The PDK used here is ASAP7 with modified .lib files: the timing, capacitance and power values were changed, while the .lef, .gds and wire RC files are unchanged. All results below are for the modified .lib, and differ from what the original PDK gives.

### config.mk
export PLATFORM = asap7
export DESIGN_NAME = core_wb_stage
export DESIGN_NICKNAME = d
export VERILOG_FILES = /design/src/rtl/core_wb_stage.sv
export SDC_FILE = /design/constraint.sdc
export NUM_CORES = 1
export LEC_CHECK = 0
export ABC_AREA = 1
export BUFFER_PORTS_ARGS = -buffer_cell BUFx4_ASAP7_75t_R
export CORE_ASPECT_RATIO = 0.8
export CORE_UTILIZATION = 49
export CORNER = WC
export DETAILED_ROUTE_END_ITERATION = 16
export PLACE_DENSITY = 0.77
export SYNTH_ARGS = -nofsm -noshare
export SYNTH_HDL_FRONTEND = slang
export SYNTH_SLANG_ARGS = --single-unit
export WC_NLDM_LIB_FILES = /design/modified/asap7sc7p5t_AO_RVT_SS_nldm_211120.lib /design/modified/asap7sc7p5t_INVBUF_RVT_SS_nldm_220122.lib /design/modified/asap7sc7p5t_OA_RVT_SS_nldm_211120.lib /design/modified/asap7sc7p5t_SIMPLE_RVT_SS_nldm_211120.lib /design/modified/asap7sc7p5t_SEQ_RVT_SS_nldm_220123.lib
### constraint.sdc
# times in ps, capacitances in fF
create_clock -name clk -period 630 [get_ports clk]
set_clock_uncertainty 20 [all_clocks]
set_input_delay 31.5 -clock clk [delete_from_list [all_inputs] [get_ports clk]]
set_output_delay 31.5 -clock clk [all_outputs]
set_load 2 [all_outputs]
### src/rtl/core_wb_stage.sv
// Write-back stage: load formatting, register-file steering,
// load-data stall, frozen-pipeline capture and forwarding register.
module core_wb_stage #(
  parameter int DATA_WIDTH     = 32,
  parameter int REG_ADDR_WIDTH = 5
) (
  input  logic                      clk,
  input  logic                      rst_n,
  input  logic [REG_ADDR_WIDTH-1:0] w_regfile_waddr_i,
  input  logic [DATA_WIDTH-1:0]     w_regfile_rd_i,
  input  logic                      w_regfile_wr_i,
  input  logic                      w_is_load_store_i,
  input  logic [2:0]                w_LOAD_op_i,
  input  logic                      w_FP_OP_i,
  input  logic [1:0]                w_addr_lsb_i,
  input  logic [DATA_WIDTH-1:0]     w_data_rdata_i,
  input  logic                      data_rvalid_i,
  input  logic                      stall_general_i,
  output logic [REG_ADDR_WIDTH-1:0] regfile_waddr_o,
  output logic [DATA_WIDTH-1:0]     regfile_wdata_o,
  output logic                      regfile_wr_o,
  output logic                      fp_regfile_wr_o,
  output logic                      wb_stall_o,
  output logic                      fwd_valid_o,
  output logic                      fwd_fp_o,
  output logic [REG_ADDR_WIDTH-1:0] fwd_waddr_o,
  output logic [DATA_WIDTH-1:0]     fwd_wdata_o
);

  localparam logic [0:0] IDLE = 1'b0;
  localparam logic [0:0] HOLD = 1'b1;

  localparam logic [2:0] OP_LB  = 3'b000;
  localparam logic [2:0] OP_LH  = 3'b001;
  localparam logic [2:0] OP_LBU = 3'b100;
  localparam logic [2:0] OP_LHU = 3'b101;

  logic [0:0]            state;
  logic [0:0]            state_nxt;
  logic [DATA_WIDTH-1:0] hold_buf;
  logic [DATA_WIDTH-1:0] src;
  logic [7:0]            ld_byte;
  logic [15:0]           ld_half;
  logic [DATA_WIDTH-1:0] ld_data;
  logic                  is_load;
  logic                  in_hold;
  logic                  data_avail;
  logic                  capture;
  logic                  commit;

  assign is_load = w_is_load_store_i & w_regfile_wr_i;
  assign in_hold = (state == HOLD);
  assign src     = in_hold ? hold_buf : w_data_rdata_i;
  assign capture = ~in_hold & is_load & data_rvalid_i & stall_general_i;

  always_comb begin
    ld_byte = src[7:0];
    unique case (w_addr_lsb_i)
      2'd0: ld_byte = src[7:0];
      2'd1: ld_byte = src[15:8];
      2'd2: ld_byte = src[23:16];
      2'd3: ld_byte = src[31:24];
    endcase
  end

  assign ld_half = w_addr_lsb_i[1] ? src[31:16] : src[15:0];

  always_comb begin
    ld_data = src;
    unique case (1'b1)
      w_LOAD_op_i == OP_LB:
        ld_data = {{(DATA_WIDTH-8){ld_byte[7]}}, ld_byte};
      w_LOAD_op_i == OP_LBU:
        ld_data = {{(DATA_WIDTH-8){1'b0}}, ld_byte};
      w_LOAD_op_i == OP_LH:
        ld_data = {{(DATA_WIDTH-16){ld_half[15]}}, ld_half};
      w_LOAD_op_i == OP_LHU:
        ld_data = {{(DATA_WIDTH-16){1'b0}}, ld_half};
      default:
        ld_data = src;
    endcase
  end

  assign data_avail = ~is_load | data_rvalid_i | in_hold;

  assign regfile_waddr_o = w_regfile_waddr_i;
  assign regfile_wdata_o = is_load ? ld_data : w_regfile_rd_i;
  assign regfile_wr_o    = w_regfile_wr_i & ~w_FP_OP_i & data_avail
                         & (w_regfile_waddr_i != '0);
  assign fp_regfile_wr_o = w_regfile_wr_i & w_FP_OP_i & data_avail;
  assign wb_stall_o      = is_load & ~data_rvalid_i & ~in_hold;

  assign commit = (regfile_wr_o | fp_regfile_wr_o) & ~stall_general_i;

  // Unfreeze leaves HOLD even if a new rvalid shows up that cycle.
  always_comb begin
    state_nxt = state;
    unique case (state)
      IDLE:    if (capture) state_nxt = HOLD;
      HOLD:    if (!stall_general_i) state_nxt = IDLE;
      default: state_nxt = IDLE;
    endcase
  end

  always_ff @(posedge clk or negedge rst_n) begin
    if (!rst_n) begin
      state    <= IDLE;
      hold_buf <= '0;
    end else begin
      state <= state_nxt;
      if (capture) hold_buf <= w_data_rdata_i;
    end
  end

  always_ff @(posedge clk or negedge rst_n) begin
    if (!rst_n) begin
      fwd_valid_o <= 1'b0;
      fwd_fp_o    <= 1'b0;
      fwd_waddr_o <= '0;
      fwd_wdata_o <= '0;
    end else if (commit) begin
      fwd_valid_o <= 1'b1;
      fwd_fp_o    <= w_FP_OP_i;
      fwd_waddr_o <= w_regfile_waddr_i;
      fwd_wdata_o <= regfile_wdata_o;
    end
  end

endmodule
### asap7_excerpts/config.mk
# Some lines of asap7/config.mk
# The design's config.mk overrides what is set with ?=.
export DONT_USE_CELLS          = *x1p*_ASAP7* *xp*_ASAP7*
export DONT_USE_CELLS          += SDF* ICG*
export IO_PLACER_H             ?= M4
export IO_PLACER_V             ?= M5
export MIN_ROUTING_LAYER       ?= M2
export MIN_CLK_ROUTING_LAYER   ?= M4
export MAX_ROUTING_LAYER       ?= M7
### asap7_excerpts/tech.lef
# Some lines of asap7/lef/asap7_tech_1x_201209.lef
LAYER M2
  TYPE ROUTING ;
  DIRECTION HORIZONTAL ;
  WIDTH 0.018 ;
  PITCH 0.045 0.036 ;
END M2
LAYER M3
  TYPE ROUTING ;
  DIRECTION VERTICAL ;
  PITCH 0.036 ;
  WIDTH 0.018 ;
END M3
LAYER M4
  TYPE ROUTING ;
  DIRECTION HORIZONTAL ;
  PITCH 0.048 ;
  WIDTH 0.024 ;
END M4
LAYER M5
  TYPE ROUTING ;
  DIRECTION VERTICAL ;
  PITCH 0.048 ;
  WIDTH 0.024 ;
END M5
LAYER M6
  TYPE ROUTING ;
  DIRECTION HORIZONTAL ;
  PITCH 0.064 ;
  WIDTH 0.032 ;
END M6
LAYER M7
  TYPE ROUTING ;
  DIRECTION VERTICAL ;
  PITCH 0.064 ;
  WIDTH 0.032 ;
  TYPE ROUTING ;
  DIRECTION VERTICAL ;
END M7
# Some lines of asap7/lef/asap7sc7p5t_28_R_1x_220121a.lef
SITE asap7sc7p5t
  CLASS CORE ;
  SIZE 0.054 BY 0.270 ;
END asap7sc7p5t
### asap7_excerpts/setRC.tcl
# Some lines of asap7/setRC.tcl
# kohm/um and fF/um, for estimates until the routed wires are extracted.
set_layer_rc -layer M2 -resistance 4.62311E-02 -capacitance 1.84542E-01
set_layer_rc -layer M3 -resistance 3.63251E-02 -capacitance 1.53955E-01
set_layer_rc -layer M4 -resistance 2.03083E-02 -capacitance 1.89434E-01
set_layer_rc -layer M5 -resistance 1.93005E-02 -capacitance 1.71593E-01
set_layer_rc -layer M6 -resistance 1.18619E-02 -capacitance 1.76146E-01
set_layer_rc -layer M7 -resistance 1.25311E-02 -capacitance 1.47030E-01
set_wire_rc -signal -resistance 3.23151E-02 -capacitance 1.73323E-01
set_wire_rc -clock -resistance 5.13971E-02 -capacitance 1.44549E-01
### asap7_excerpts/modified/cells.lib
/* Modified .lib (not the original ASAP7 values) */
/* An excerpt, not the whole library; the values are the modified ones that the flow read. Cells:
   for some kinds of gate, the type with the most total area after synthesis of run 1. Some cells of
   the worst setup path after layout of run 1 are included. Some of that path's arcs have their
   delay table, with only the index points near the path's slews and loads. Further tables are
   examples, with their first few index points only. Units and nominal conditions, the same in each
   file, are given once. Other cells, attributes and tables are omitted. */
/* /design/modified/asap7sc7p5t_AO_RVT_SS_nldm_211120.lib (modified) */
library (asap7sc7p5t_AO_RVT_SS_nldm_211120) {
  delay_model : table_lookup;
  capacitive_load_unit (1,ff);
  leakage_power_unit : "1pW";
  time_unit : "1ps";
  voltage_unit : "1V";
  nom_voltage : 0.63;
  lu_table_template (delay_template_7x7_x1) {
    variable_1 : input_net_transition;
    variable_2 : total_output_net_capacitance;
  }
  power_lut_template (power_template_7x7_x1) {
    variable_1 : input_transition_time;
    variable_2 : total_output_net_capacitance;
  }
  cell (AOI21x1_ASAP7_75t_R) {
    area : 0.11664;
    leakage_power () {
      value : 1935.38;
    }
    pin (Y) {
      direction : output;
      function : "(!A1 * !B) + (!A2 * !B)";
      max_capacitance : 23.04;
      timing () {
        related_pin : "A2";
        timing_sense : negative_unate;
        timing_type : combinational;
        cell_rise (delay_template_7x7_x1) {
          index_1 ("10, 20, 40");
          index_2 ("0.36, 0.72, 1.44");
          values ( \
            "15.7155, 18.3672, 23.5913", \
            "18.5591, 21.269, 26.4916", \
            "22.5563, 25.8116, 31.8628" \
          );
        }
      }
      internal_power () {
        related_pin : "B";
        when : "(!A1 * !A2)";
        rise_power (power_template_7x7_x1) {
          index_1 ("5, 10");
          index_2 ("0.36, 0.72, 1.44");
          values ( \
            "0.256835, 0.25998, 0.263039", \
            "0.252408, 0.254076, 0.258405" \
          );
        }
      }
    }
    pin (A1) {
      direction : input;
      capacitance : 1.05004;
    }
    pin (A2) {
      direction : input;
      capacitance : 0.903059;
    }
    pin (B) {
      direction : input;
      capacitance : 1.08768;
    }
  }
}
/* /design/modified/asap7sc7p5t_INVBUF_RVT_SS_nldm_220122.lib (modified) */
library (asap7sc7p5t_INVBUF_RVT_SS_nldm_211120) {
  lu_table_template (delay_template_7x7_x1) {
    variable_1 : input_net_transition;
    variable_2 : total_output_net_capacitance;
  }
  cell (BUFx2_ASAP7_75t_R) {
    area : 0.0729;
    leakage_power () {
      value : 1395.57;
    }
    pin (Y) {
      direction : output;
      function : "A";
      max_capacitance : 92.16;
    }
    pin (A) {
      direction : input;
      capacitance : 0.562215;
    }
  }
  cell (BUFx3_ASAP7_75t_R) {
    area : 0.08748;
    pin (Y) {
      direction : output;
      function : "A";
      max_capacitance : 92.16;
      timing () {
        related_pin : "A";
        timing_sense : positive_unate;
        timing_type : combinational;
        cell_rise (delay_template_7x7_x1) {
          index_1 ("20, 40, 80");
          index_2 ("1.44, 2.88, 5.76");
          values ( \
            "36.9146, 41.9929, 51.0978", \
            "46.0341, 51.1708, 60.2348", \
            "59.2285, 64.5772, 73.8806" \
          );
        }
      }
    }
    pin (A) {
      direction : input;
      capacitance : 0.652355;
    }
  }
  cell (INVx1_ASAP7_75t_R) {
    area : 0.04374;
    leakage_power () {
      value : 622.299;
    }
    pin (Y) {
      direction : output;
      function : "!A";
      max_capacitance : 46.08;
      timing () {
        related_pin : "A";
        timing_sense : negative_unate;
        timing_type : combinational;
        cell_fall (delay_template_7x7_x1) {
          index_1 ("40, 80, 160");
          index_2 ("0.72, 1.44");
          values ( \
            "27.6629, 36.2416", \
            "37.3059, 49.6725", \
            "50.483, 67.5595" \
          );
        }
      }
    }
    pin (A) {
      direction : input;
      capacitance : 0.503526;
    }
  }
}
/* /design/modified/asap7sc7p5t_OA_RVT_SS_nldm_211120.lib (modified) */
library (asap7sc7p5t_OA_RVT_SS_nldm_211120) {
  lu_table_template (delay_template_7x7_x1) {
    variable_1 : input_net_transition;
    variable_2 : total_output_net_capacitance;
  }
  cell (OAI21x1_ASAP7_75t_R) {
    area : 0.11664;
    leakage_power () {
      value : 1451;
    }
    pin (Y) {
      direction : output;
      function : "(!A1 * !A2) + (!B)";
      max_capacitance : 46.08;
      timing () {
        related_pin : "A1";
        timing_sense : negative_unate;
        timing_type : combinational;
        cell_rise (delay_template_7x7_x1) {
          index_1 ("5, 10, 20");
          index_2 ("0.72, 1.44");
          values ( \
            "21.9125, 28.693", \
            "23.9582, 30.7065", \
            "28.3452, 35.1104" \
          );
        }
      }
    }
    pin (A1) {
      direction : input;
      capacitance : 1.07965;
    }
    pin (A2) {
      direction : input;
      capacitance : 0.918085;
    }
    pin (B) {
      direction : input;
      capacitance : 1.22594;
    }
  }
}
/* /design/modified/asap7sc7p5t_SIMPLE_RVT_SS_nldm_211120.lib (modified) */
library (asap7sc7p5t_SIMPLE_RVT_SS_nldm_211120) {
  lu_table_template (delay_template_7x7_x1) {
    variable_1 : input_net_transition;
    variable_2 : total_output_net_capacitance;
  }
  power_lut_template (power_template_7x7_x1) {
    variable_1 : input_transition_time;
    variable_2 : total_output_net_capacitance;
  }
  cell (AND2x2_ASAP7_75t_R) {
    area : 0.08748;
    leakage_power () {
      value : 2168.12;
    }
    pin (Y) {
      direction : output;
      function : "(A * B)";
      max_capacitance : 92.16;
      timing () {
        related_pin : "A";
        timing_sense : positive_unate;
        timing_type : combinational;
        cell_rise (delay_template_7x7_x1) {
          index_1 ("5, 10, 20");
          index_2 ("1.44, 2.88");
          values ( \
            "41.3641, 49.6581", \
            "43.4486, 51.7385", \
            "47.2779, 55.5419" \
          );
        }
      }
    }
    pin (A) {
      direction : input;
      capacitance : 0.402746;
    }
    pin (B) {
      direction : input;
      capacitance : 0.441349;
    }
  }
  cell (NAND2x1_ASAP7_75t_R) {
    area : 0.08748;
    leakage_power () {
      value : 1336.07;
    }
    pin (Y) {
      direction : output;
      function : "(!A) + (!B)";
      max_capacitance : 46.08;
      timing () {
        related_pin : "A";
        timing_sense : negative_unate;
        timing_type : combinational;
        cell_rise (delay_template_7x7_x1) {
          index_1 ("5, 10, 20");
          index_2 ("0.72, 1.44, 2.88");
          values ( \
            "21.5876, 28.4327, 41.8345", \
            "23.9588, 30.8627, 44.3201", \
            "29.0607, 35.9227, 49.3806" \
          );
        }
      }
    }
    pin (A) {
      direction : input;
      capacitance : 0.702923;
    }
    pin (B) {
      direction : input;
      capacitance : 0.702577;
    }
  }
  cell (NOR2x1_ASAP7_75t_R) {
    area : 0.08748;
    leakage_power () {
      value : 1744.76;
    }
    pin (Y) {
      direction : output;
      function : "(!A * !B)";
      max_capacitance : 46.08;
      timing () {
        related_pin : "A";
        timing_sense : negative_unate;
        timing_type : combinational;
        cell_fall (delay_template_7x7_x1) {
          index_1 ("20, 40");
          index_2 ("0.72, 1.44");
          values ( \
            "18.4501, 22.3851", \
            "25.0782, 30.0456" \
          );
        }
      }
      internal_power () {
        related_pin : "B";
        rise_power (power_template_7x7_x1) {
          index_1 ("5, 10, 20");
          index_2 ("0.72, 1.44");
          values ( \
            "0.236363, 0.239803", \
            "0.230026, 0.234152", \
            "0.224913, 0.22827" \
          );
        }
      }
    }
    pin (A) {
      direction : input;
      capacitance : 0.921401;
    }
    pin (B) {
      direction : input;
      capacitance : 0.936541;
    }
  }
  cell (OR3x1_ASAP7_75t_R) {
    area : 0.08748;
    leakage_power () {
      value : 1297.88;
    }
    pin (Y) {
      direction : output;
      function : "(A) + (B) + (C)";
      max_capacitance : 46.08;
      timing () {
        related_pin : "A";
        timing_sense : positive_unate;
        timing_type : combinational;
        cell_fall (delay_template_7x7_x1) {
          index_1 ("10, 20, 40");
          index_2 ("0.72, 1.44");
          values ( \
            "50.4457, 57.2431", \
            "53.1688, 59.9646", \
            "59.9876, 66.7412" \
          );
        }
      }
    }
    pin (A) {
      direction : input;
      capacitance : 0.422868;
    }
    pin (B) {
      direction : input;
      capacitance : 0.393395;
    }
    pin (C) {
      direction : input;
      capacitance : 0.393796;
    }
  }
  cell (TIEHIx1_ASAP7_75t_R) {
    area : 0.04374;
    leakage_power () {
      value : 0.86896;
    }
    pin (H) {
      direction : output;
      function : "1";
    }
  }
}
/* /design/modified/asap7sc7p5t_SEQ_RVT_SS_nldm_220123.lib (modified) */
library (asap7sc7p5t_SEQ_RVT_SS_nldm_220123) {
  lu_table_template (delay_template_7x7) {
    variable_1 : input_net_transition;
    variable_2 : total_output_net_capacitance;
  }
  power_lut_template (passive_power_template_7x1) {
    variable_1 : input_transition_time;
  }
  cell (DFFASRHQNx1_ASAP7_75t_R) {
    area : 0.37908;
    leakage_power () {
      value : 5325.84;
    }
    pin (QN) {
      direction : output;
      function : "IQN";
      max_capacitance : 46.08;
      timing () {
        related_pin : "CLK";
        timing_sense : non_unate;
        timing_type : rising_edge;
        cell_rise (delay_template_7x7) {
          index_1 ("40, 80");
          index_2 ("2.88, 5.76");
          values ( \
            "128.143, 154.26", \
            "140.898, 167.015" \
          );
        }
      }
    }
    pin (CLK) {
      direction : input;
      capacitance : 0.342846;
      internal_power () {
        when : "(!D * !RESETN * !SETN * !QN)";
        rise_power (passive_power_template_7x1) {
          index_1 ("5, 10, 20");
          values ( \
            "0.254722, 0.252835, 0.249847" \
          );
        }
      }
    }
    pin (D) {
      direction : input;
      capacitance : 0.416971;
    }
    pin (RESETN) {
      direction : input;
      capacitance : 0.55618;
    }
    pin (SETN) {
      direction : input;
      capacitance : 0.810864;
    }
    ff (IQN,IQNN) {
      clear : "!SETN";
      clocked_on : "CLK";
      next_state : "!D";
      preset : "!RESETN";
    }
  }
}
Results with the modified .lib:
Use of the excerpt's cells after synthesis of run 1
Instances and area: DFFASRHQNx1 (count 72, total area 27.294 um^2); NOR2x1 (count 170, total area 14.872 um^2); AOI21x1 (count 82, total area 9.564 um^2); INVx1 (count 89, total area 3.893 um^2); BUFx2 (count 32, total area 2.333 um^2); OAI21x1 (count 16, total area 1.866 um^2); NAND2x1 (count 21, total area 1.837 um^2); AND2x2 (count 17, total area 1.487 um^2); OR3x1 (count 7, total area 0.612 um^2); BUFx3 (count 3, total area 0.262 um^2); TIEHIx1 (count 1, total area 0.044 um^2); other types (14) (count 99, total area 9.812 um^2); all cells (count 609, total area 73.877 um^2).

Worst setup path after layout of run 1, arc by arc
Extracted parasitics: loads include the wires, and delays are computed at the effective capacitance, not at the whole load.

Path type: reg-to-output. Launch clock arrival: 131.3 ps.

Arcs: DFFASRHQNx1 (pins CLK->QN, transitions rise->rise, wire delay to the input 0.0 ps, input transition 41.5 ps, load capacitance 4.33 fF, arc delay 141.6 ps); BUFx6f (pins A->Y, transitions rise->rise, wire delay to the input 0.5 ps, input transition 98.8 ps, load capacitance 8.05 fF, arc delay 70.2 ps); BUFx3 (pins A->Y, transitions rise->rise, wire delay to the input 0.6 ps, input transition 38.3 ps, load capacitance 1.37 fF, arc delay 45.0 ps); BUFx2 (pins A->Y, transitions rise->rise, wire delay to the input 0.1 ps, input transition 19.0 ps, load capacitance 1.69 fF, arc delay 41.4 ps); NOR2x1 (pins A->Y, transitions rise->fall, wire delay to the input 0.2 ps, input transition 25.2 ps, load capacitance 0.70 fF, arc delay 20.0 ps); AO21x1 (pins B->Y, transitions fall->fall, wire delay to the input 0.1 ps, input transition 23.7 ps, load capacitance 2.55 fF, arc delay 52.4 ps); OR3x1 (pins A->Y, transitions fall->fall, wire delay to the input 0.4 ps, input transition 38.2 ps, load capacitance 0.65 fF, arc delay 58.7 ps); AO21x1 (pins A2->Y, transitions fall->fall, wire delay to the input 0.0 ps, input transition 25.6 ps, load capacitance 1.25 fF, arc delay 42.5 ps); AOI21x1 (pins A2->Y, transitions fall->rise, wire delay to the input 0.2 ps, input transition 24.2 ps, load capacitance 1.28 fF, arc delay 26.4 ps); INVx1 (pins A->Y, transitions rise->fall, wire delay to the input 0.1 ps, input transition 40.0 ps, load capacitance 0.61 fF, arc delay 26.3 ps); BUFx4 (pins A->Y, transitions fall->fall, wire delay to the input 0.0 ps, input transition 25.6 ps, load capacitance 2.40 fF, arc delay 62.5 ps).

Arrival: 720.7 ps. Data required time: 578.5 ps. Path slack: -142.2 ps.

Results with the modified .lib:
==> flow_summary.toml, run 1 <==
[finish]
final_util = 0.777
fin_cells = 1094
layout.nets = 1091
area_growth_pct = 55.2
diodes = 0
multi_input_area_um2 = 40.2
drive_gt1_frac = 0.435
register_area_um2 = 27.3
fill_cells = 668

[logic_synthesis]
yosys.cell_types.count = 25
syn_inst = 609
ys_ff_latch = 72
synthTopCellsByArea = "DFFASRHQNx1 (37%), NOR2x1 (20%), AOI21x1 (13%)"
synth_area_leader_cell = "DFFASRHQNx1"
syn_area_um2 = 73.9
synthTopCellsByCount = "NOR2x1 (170), INVx1 (89), AOI21x1 (82), AO21x1 (77), DFFASRHQNx1 (72)"
synthArstFlopShare = 1.00
yosys_warnings = 1
synth.most_common_cell = "NOR2x1"
seq_area_frac_synth = 0.369
yosysTopAreaCellShare = 0.369
avgSynthCellArea_um2 = 0.121
ys.flop_type = "DFFASRHQNx1"

[worst_setup_path]
startpoint = "in_hold$_DFF_PN0_"
path_buf_inv = 5
rrSetupSlack_ps = -68
required_ps = 579
cp_slowest_cell = "DFFASRHQNx1"
cp_top_family = "buffers and inverters"
r2r_end = "fwd_wdata_o[24]$_DFFE_PN0P_"
end_kind = "output port"
cp_slowest_stage_delay_ps = 142
r2r-start = "in_hold$_DFF_PN0_"
critPathLaunchType = "register"
critPathMaxFanout = 6
crit_arrival_ps = 721
critPathKind = "register to output port"
r2r_cells = 13
cp_common_cell = "AO21x1"
cp_cell_sequence = "BUFx6f -> BUFx3 -> BUFx2 -> NOR2x1 -> AO21x1 -> OR3x1 -> AO21x1 -> AOI21x1 -> INVx1 -> BUFx4"

[routing]
wl_um = 2140
vias = 6972
wl_per_cell_um = 1.95
ant_nets = 0
drc_errors = 0
dr.first_iter.drc_count = 163
drt-pass1-iter-count = 3
vias_per_cell = 6.37

[sta]
setup_slack_ps = -142
whs_ps = 5.14
drv_slew = 0
slew_headroom = 0.317
rsz0062_at_grt = "true"
period_share = 1.23
max_clock_freq_ghz = 1.30
min_period_ps = 772
finalSetupViolations = 73
worst_pin_slew_ps = 218
finalHoldViolations = 0

[hold_path]
hold_depth = 6
min_to = "fwd_wdata_o[26]$_DFFE_PN0P_"
min_path_type = "input pin to register"
min-delay-start = "w_regfile_rd_i[26]"

[die]
die-area_um2 = 204
pin_count = 160
rows = 40
die_height_um = 13.0
start_util = 0.501
coreArea_um2 = 148
die_w_um = 15.7

[outcome]
violations = "negative setup slack"
status = "complete, but fails checks"

[pwr]
pwr-share-comb = 0.464
p_leak_uw = 1.24
peakVddDrop_mv = 1.56
p_clk_frac = 0.165
powerDensity_mw_per_mm2 = 3690
internal_power_uw = 296
p_sw_uw = 126
p_seq_frac = 0.371
switching_share = 0.297

[job]
cap_violations = 0

[clocking]
clk_latency_ps = 134
clk_path_buf_depth = 2
cts_sinks = 72
cts_max_level = 3
cts_tree = "done"
path_clk_slew_ps = 41
numCtsBuffers = 9
root_buffer = "BUFx4"

[global_route]
first_global_vias = 6224
overflow = 0
grt_usage = 0.117
grt_max_degree = 54
grt_pass1_wl_um = 3030

[place]
hpwl_um = 1440
routabilityCongestion = 0.601
io_buffers = 159
dp_cells = 914
-- how the worst max path moves through the flow --
| stage | end | slack, ps | depth (start not counted) |
|---|---|---|---|
| floorplan | fwd_wdata_o[23]$_DFFE_PN0P_ | 0.6 | 11 |
| detailed placement | regfile_wdata_o[8] | -14 | 9 |
| global placement | fwd_wdata_o[14]$_DFFE_PN0P_ | -8 | 10 |
| CTS | regfile_wdata_o[12] | -141 | 8 |
| finish | regfile_wdata_o[5] | -142 | 10 |
| global route | regfile_wdata_o[21] | -172 | 10 |
-- stage by stage --
step | instance area [um2] | setup TNS (ps) | setup slack [ps] | total power (uW)
global placement | 95.3 | -84.4 | -7.84 | 318
detailed placement | 95.3 | -183 | -13.8 | 320
floorplan | 77.0 | 0 | 0.593 | 259
CTS | 107 | -4732 | -141 | 407
finish | 115 | -5873 | -142 | 424
global route | 115 | -7685 | -172 | 437
-- state kept, by name (all words and copies together), names as in the netlist --
name         flops
fwd_fp_o         1
fwd_waddr_o      5
fwd_wdata_o     32
in_hold          1
hold_buf        32
fwd_valid_o      1
-- repair_timing --
item / 4_1_cts / 5_1_grt
pin swaps: 1 / 15
cloned: 1 / 9
hold buffers: 112 / 18
hold endpoints to repair: 111 / 18
setup endpoints to repair: 63 / 76
setup buffers: 5 / 20
-- metal layers --
| metal | global-route usage | routed length [um] |
|---|---|---|
| M7 | 0 | 0 |
| M6 | 0 | 0 |
| M5 | 0.0333 | 93 |
| M4 | 0.0331 | 246 |
| M3 | 0.233 | 1070 |
| M2 | 0.275 | 730 |
-- cell type report --
| class | count | share of cell area |
|---|---|---|
| multi-input combinational | 403 | 0.351 |
| timing repair buffer | 360 | 0.311 |
| sequential | 72 | 0.238 |
| inverter | 92 | 0.0397 |
| tie | 72 | 0.0275 |
| tap | 80 | 0.0203 |
| clock buffer | 12 | 0.0111 |
| clock inverter | 3 | 0.00216 |
-- tightest hold or removal path: cells and delay by family --
family                 cells  cell delay (ps)
AND/OR/NAND/NOR            3               53
AO/OA/AOI/OAI              1               20
buffers and inverters      2               84
-- layout by cell type (no fill, tap or decap), types with 2 or more instances in the layout --
cell type	count
NOR2x1	161
BUFx2	159
BUFx4	143
AOI21x1	82
AO21x1	75
DFFASRHQNx1	72
TIEHIx1	72
INVx1	70
BUFx6f	34
INVx2	17
AND2x2	17
OAI21x1	16
BUFx3	16
NAND2x1	13
BUFx12f	12
NAND2x2	10
NOR2x2	10
OR3x1	7
BUFx4f	5
NOR3x2	3
NOR3x1	3
INVx4	3
INVx3	3
AO21x2	2
-- power groups by stage --
stage	sequential [uW]	combinational, uW	clock (uW)
2_1_floorplan	158	101	0
3_3_place_gp	159	159	0
3_5_place_dp	160	160	0
4_1_cts	156	180	70.7
5_1_grt	158	204	75.0
6_report	157	197	69.8
-- cell families (layout without fill, tap and decap cells) --
logic type	after synthesis	count (layout)	share of synthesized area
simple gates	227	227	0.279
buf+inv	133	467	0.103
compound gates	176	176	0.248
flops	72	72	0.369
other cells	1	72	0.000592
Power figures use the tool's default switching activity.
==> inputs of run 2 (changes only) <==
--- a/config.mk
+++ b/config.mk
@@ -8,10 +8,10 @@
 export ABC_AREA = 1
 export BUFFER_PORTS_ARGS = -buffer_cell BUFx4_ASAP7_75t_R
 export CORE_ASPECT_RATIO = 0.8
-export CORE_UTILIZATION = 49
+export CORE_UTILIZATION = 54
 export CORNER = WC
 export DETAILED_ROUTE_END_ITERATION = 16
-export PLACE_DENSITY = 0.77
+export PLACE_DENSITY = 0.8
 export SYNTH_ARGS = -nofsm -noshare
 export SYNTH_HDL_FRONTEND = slang
 export SYNTH_SLANG_ARGS = --single-unit
==> constraint.sdc (replaced) <==
# times in ps, capacitances in fF
create_clock -name clk -period 880 [get_ports clk]
set_clock_uncertainty 20 [all_clocks]
set_input_delay 44 -clock clk [delete_from_list [all_inputs] [get_ports clk]]
set_output_delay 44 -clock clk [all_outputs]
set_load 2 [all_outputs]
Results with the modified .lib:
==> run 2 against run 1 <==
Compared with the run above: the run now ends clean; sequential power is 29% lower; wire length shrank 8.3%; critical path type unchanged; sequential share of layout area rose by 2.7 points; largest power group unchanged.
==> flow_summary.toml, run 2 (synthesis gave the netlist of run 1 again) <==
[finish]
diodes = 0
top_regs = "fwd_wdata_o x32, hold_buf x32, fwd_waddr_o x5"
layout.nets = 1014
drive_gt1_frac = 0.348
fill_cells = 673
layout_commonest_cell = "NOR2x1"
layout_common_cells = "NOR2x1 (170), BUFx4 (168), BUFx2 (115), INVx1 (88), AOI21x1 (82)"
area_growth_pct = 39.6
final_util = 0.773

[routing]
wl_um = 1960
vias = 6448
vias_per_cell = 6.36
drc_errors = 0
ant_nets = 0
dr.first_iter.drc_count = 141
drt-pass1-iter-count = 4
wl_per_cell_um = 1.93

[pwr]
p_sw_uw = 85.6
peakVddDrop_mv = 1.08
switching_share = 0.301
powerDensity_mw_per_mm2 = 2760
p_clk_frac = 0.179
pwr-share-comb = 0.427
internal_power_uw = 198
p_seq_frac = 0.394
p_total_uw = 285
p_leak_uw = 1.04

[die]
rows = 38
die-area_um2 = 188
coreArea_um2 = 134
die_height_um = 12.5
pin_count = 160
start_util = 0.553
die_w_um = 15.1

[sta]
whs_ps = 9.55
max_clock_freq_ghz = 1.20
finalSetupViolations = 0
period_share = 0.947
drv_slew = 0
min_period_ps = 833
fin_setup_tns_ps = 0
worst_pin_slew_ps = 291
finalHoldViolations = 0
slew_headroom = 0.0895
rsz0062_at_grt = "false"
setup_slack_ps = 46.7

[worst_setup_path]
crit_arrival_ps = 769
critPathMaxFanout = 16
critPathKind = "register to output port"
required_ps = 816
end_kind = "output port"
cp_slowest_cell = "DFFASRHQNx1"
r2r_cells = 9
cp_slowest_stage_delay_ps = 137
cp_cell_sequence = "BUFx6f -> NOR2x1 -> INVx1 -> AOI21x1 -> NOR3x1 -> NOR2x1 -> AOI21x1 -> BUFx4f -> AOI21x1 -> BUFx4"
path_buf_inv = 4
cp_common_cell = "AOI21x1"
critPathLaunchType = "register"
crit_cells = 10
rrSetupSlack_ps = 185
cp_top_family = "buffers and inverters"

[global_route]
overflow = 0
grt_pass1_wl_um = 3080
first_global_vias = 6196
grt_max_degree = 66
grt_usage = 0.130

[job]
cap_violations = 0

[clocking]
numCtsBuffers = 9
root_buffer = "BUFx4"
path_clk_slew_ps = 46
cts_sinks = 72
cts_max_level = 3
clk_path_buf_depth = 2
cts_tree = "done"
clk_latency_ps = 135

[place]
hpwl_um = 1440
routabilityCongestion = 0.614
io_buffers = 159
pre_cts_ws_ps = 108

[hold_path]
hold_depth = 6
min_path_type = "input pin to register"

[outcome]
status = "completed"
[run 2: changes by cell type in the layout (fill, tap and decap cells not counted), sizes merged]
cell | before | now
BUF | 372 | 295
INV | 95 | 96
[run 2: layout make-up]
class	instances	area [um2]	area share
multi-input cells	403	39.1	0.379
flip-flops and latches	72	27.3	0.265
repair buffers	283	25.7	0.249
inverters	92	4.20	0.0407
tie cells	72	3.15	0.0305
well taps	76	2.22	0.0215
clock buffers	12	1.24	0.0120
clock inverters	4	0.292	0.00283
[run 2: timing repair]
action	CTS	global route
endpoints found under the hold margin	112	2
endpoints found under the setup margin	25	2
pin swaps	0	0
setup buffers	2	0
hold buffers	110	2
[run 2: metal layers]
| layer | vias up | routed length (um) | global-route usage |
|---|---|---|---|
| M1 | 2463 | - | - |
| M2 | 3391 | 673 | 0.286 |
| M3 | 495 | 949 | 0.267 |
| M4 | 99 | 234 | 0.0480 |
| M5 | 0 | 101 | 0.0360 |
| M6 | 0 | 0 | 0 |
| M7 | - | 0 | 0 |
[run 2: power groups by stage]
stage | combinational (uW) | clock, uW | sequential (uW)
4_1_cts | 121 | 51.1 | 112
6_report | 122 | 50.9 | 112
3_3_place_gp | 111 | 0 | 114
2_1_floorplan | 72.5 | 0 | 113
5_1_grt | 127 | 53.9 | 113
3_5_place_dp | 112 | 0 | 115
[run 2: stage by stage]
| step | instance area (um2) | instances |
|---|---|---|
| after CTS | 103 | 1012 |
| after detailed placement | 93.0 | 884 |
| final | 103 | 1014 |
| after global routing | 103 | 1014 |
| after global placement | 93.0 | 884 |
| after floorplan | 77.0 | 680 |
[run 2: final timing paths]
kind,startpoint,to
max reg2reg,in_hold$_DFF_PN0_,fwd_wdata_o[19]$_DFFE_PN0P_
min reg2reg,fwd_waddr_o[3]$_DFFE_PN0P_,fwd_waddr_o[3]$_DFFE_PN0P_
max,in_hold$_DFF_PN0_,regfile_wdata_o[24]
max in group asynchronous,rst_n,fwd_wdata_o[30]$_DFFE_PN0P_
min,w_regfile_rd_i[17],fwd_wdata_o[17]$_DFFE_PN0P_
min in group asynchronous,rst_n,fwd_waddr_o[3]$_DFFE_PN0P_
[run 2: worst register-to-register path: stages, from the launching register on]
cell         delay (ps)
DFFASRHQNx1         137
BUFx2                71
INVx5                21
NOR2x1               28
AO21x1               66
AOI21x1              32
NAND2x1              50
BUFx3               136
NOR2x1               73
NOR2x1               24
==> inputs of run 3 (changes only) <==
--- a/config.mk
+++ b/config.mk
@@ -12,6 +12,7 @@
 export CORNER = WC
 export DETAILED_ROUTE_END_ITERATION = 16
 export PLACE_DENSITY = 0.8
+export RECOVER_POWER = 100
 export SYNTH_ARGS = -nofsm -noshare
 export SYNTH_HDL_FRONTEND = slang
 export SYNTH_SLANG_ARGS = --single-unit
Results with the modified .lib:
==> run 3 against run 2 <==
Compared with the run above: the flow now finishes with violations (max-slew violations); die area did not move; count of clock-buffer cells in the layout did not move; wire length barely moved; sequential power barely moved; core utilization fell by 0.24 points; largest power group unchanged; highest routed layer unchanged; flip-flop and latch count did not move; non-clock buffer count did not move; hold slack barely moved; critical path type is now register to register; via count barely moved.
==> flow_summary.toml, run 3 (synthesis gave the netlist of run 1 again) <==
[outcome]
status = "complete, but fails checks"
violations = "max-slew violations"

[place]
hpwl_um = 1440
io_buffers = 159
routabilityCongestion = 0.614

[worst_setup_path]
path_buf_inv = 4
critPathMaxFanout = 17
cp_cell_sequence = "BUFx2 -> INVx1 -> NOR2x1 -> AO21x1 -> AOI21x1 -> NAND2x1 -> INVx1 -> BUFx3 -> NOR2x1 -> AOI21x1"
crit_arrival_ps = 913
critPathKind = "register to register"
critPathLaunchType = "register"
cp_slowest_cell = "BUFx3"
end_kind = "register"
cp_top_family = "buffers and inverters"
cp_slowest_stage_delay_ps = 146
required_ps = 955

[pwr]
p_seq_frac = 0.394
internal_power_uw = 198
p_leak_uw = 1.03
pwr-share-comb = 0.427
p_sw_uw = 85.4
powerDensity_mw_per_mm2 = 2770
p_clk_frac = 0.179
peakVddDrop_mv = 1.08
switching_share = 0.300

[routing]
wl_um = 1960
vias_per_cell = 6.36
vias = 6453
ant_nets = 0
dr.first_iter.drc_count = 138
drc_errors = 0
drt-pass1-iter-count = 4
wl_per_cell_um = 1.93

[job]
cap_violations = 0

[finish]
area_growth_pct = 39.2
top_regs = "fwd_wdata_o x32, hold_buf x32, fwd_waddr_o x5"
diodes = 0
layout.nets = 1014
fill_cells = 681
drive_gt1_frac = 0.345
layout_common_cells = "NOR2x1 (170), BUFx4 (168), BUFx2 (118), INVx1 (90), AOI21x1 (82)"
layout_commonest_cell = "NOR2x1"
final_util = 0.770

[global_route]
first_global_vias = 6196
grtUsagem4 = 0.0480
grt.m3_usage = 0.267
grt_max_degree = 66
grt_usage = 0.130
overflow = 0
grt_pass1_wl_um = 3080
grt-busiest-layer = "M2"
use_m2 = 0.286

[sta]
max_clock_freq_ghz = 1.19
drv_slew = 66
period_share = 0.952
slew_headroom = -0.916
finalSetupViolations = 0
min_period_ps = 838
worst_pin_slew_ps = 613
finalHoldViolations = 0
fin_setup_tns_ps = 0
rsz0062_at_grt = "false"

[clocking]
cts_sinks = 72
root_buffer = "BUFx4"
clk_path_buf_depth = 2
clk_latency_ps = 135
path_clk_slew_ps = 46
cts_max_level = 3
cts_tree = "done"
numCtsBuffers = 9

[die]
die_w_um = 15.1
pin_count = 160
coreArea_um2 = 134
rows = 38
die-area_um2 = 188
start_util = 0.553
die_height_um = 12.5

[hold_path]
min_path_type = "input pin to register"
==> run 3: cell types whose count changed in the layout (fill, tap and decap cells not counted) <==
cell,previous run,this run
BUFx2,115,118
BUFx5,1,0
BUFx6f,3,2
BUFx8,1,0
INVx1,88,90
INVx4,4,3
INVx5,1,0
==> run 3: worst paths after layout <==
path | start | end | slack [ps] | depth (start not counted)
setup / recovery | in_hold$_DFF_PN0_ | fwd_wdata_o[5]$_DFFE_PN0P_ | 42 | 10
hold / removal | w_regfile_rd_i[17] | fwd_wdata_o[17]$_DFFE_PN0P_ | 10 | 6
setup reg to reg | in_hold$_DFF_PN0_ | fwd_wdata_o[5]$_DFFE_PN0P_ | 42 | 10
hold reg to reg | fwd_waddr_o[3]$_DFFE_PN0P_ | fwd_waddr_o[3]$_DFFE_PN0P_ | 81 | 1
max in group asynchronous | rst_n | hold_buf[14]$_DFFE_PN0P_ | 685 | 4
min in group asynchronous | rst_n | hold_buf[7]$_DFFE_PN0P_ | 52 | 4
==> run 3: power by group through the flow <==
| stage | Clock (uW) | Sequential [uW] | Combinational (uW) |
|---|---|---|---|
| final | 50.9 | 112 | 122 |
| after global routing | 53.9 | 113 | 127 |
| after CTS | 51.1 | 112 | 121 |
| after detailed placement | 0 | 115 | 112 |
| after global placement | 0 | 114 | 111 |
| after floorplan | 0 | 113 | 72.5 |
==> run 3: what timing repair did <==
action / 4_1_cts / 5_1_grt
setup buffers: 2 / 0
endpoints found under the setup margin: 25 / 2
hold endpoints to repair: 112 / 2
hold buffers: 110 / 2
cloned: 0 / 0
==> run 3: through the flow <==
| step | setup WS, ps | hold slack [ps] | instance area [um2] | total power, uW | std cells |
|---|---|---|---|---|---|
| 2_1_floorplan | 251 | -9.05 | 77.0 | 186 | 680 |
| 3_3_place_gp | 117 | 73.4 | 93.0 | 225 | 884 |
| 3_5_place_dp | 108 | 73.5 | 93.0 | 227 | 884 |
| 4_1_cts | 43.2 | 3.56 | 103 | 284 | 1012 |
| 5_1_grt | 14.1 | 3.23 | 103 | 294 | 1014 |
| 6_report | 42.3 | 9.56 | 103 | 285 | 1014 |
==> run 3: area by class of cell <==
class	count	area (um2)	share of cell area
clock buffer	12	1.24	0.0120
clock inverter	4	0.292	0.00284
inverter	92	4.10	0.0398
multi-input combinational	403	39.1	0.380
sequential	72	27.3	0.265
tap	76	2.22	0.0215
tie	72	3.15	0.0306
timing repair buffer	283	25.5	0.248
==> run 3: routing by layer <==
layer | wire, um | share of wire
M2 | 666 | 0.34
M6 | 0 | 0
M7 | 0 | 0
M5 | 101 | 0.052
M3 | 949 | 0.48
M4 | 241 | 0.12
==> run 3: worst reg2reg max path, stage delays in order, from the launching register on <==
cell	delay (ps)
DFFASRHQNx1	145
BUFx2	66
INVx1	39
NOR2x1	39
AO21x1	70
AOI21x1	34
NAND2x1	30
INVx1	131
BUFx3	146
NOR2x1	49
AOI21x1	28
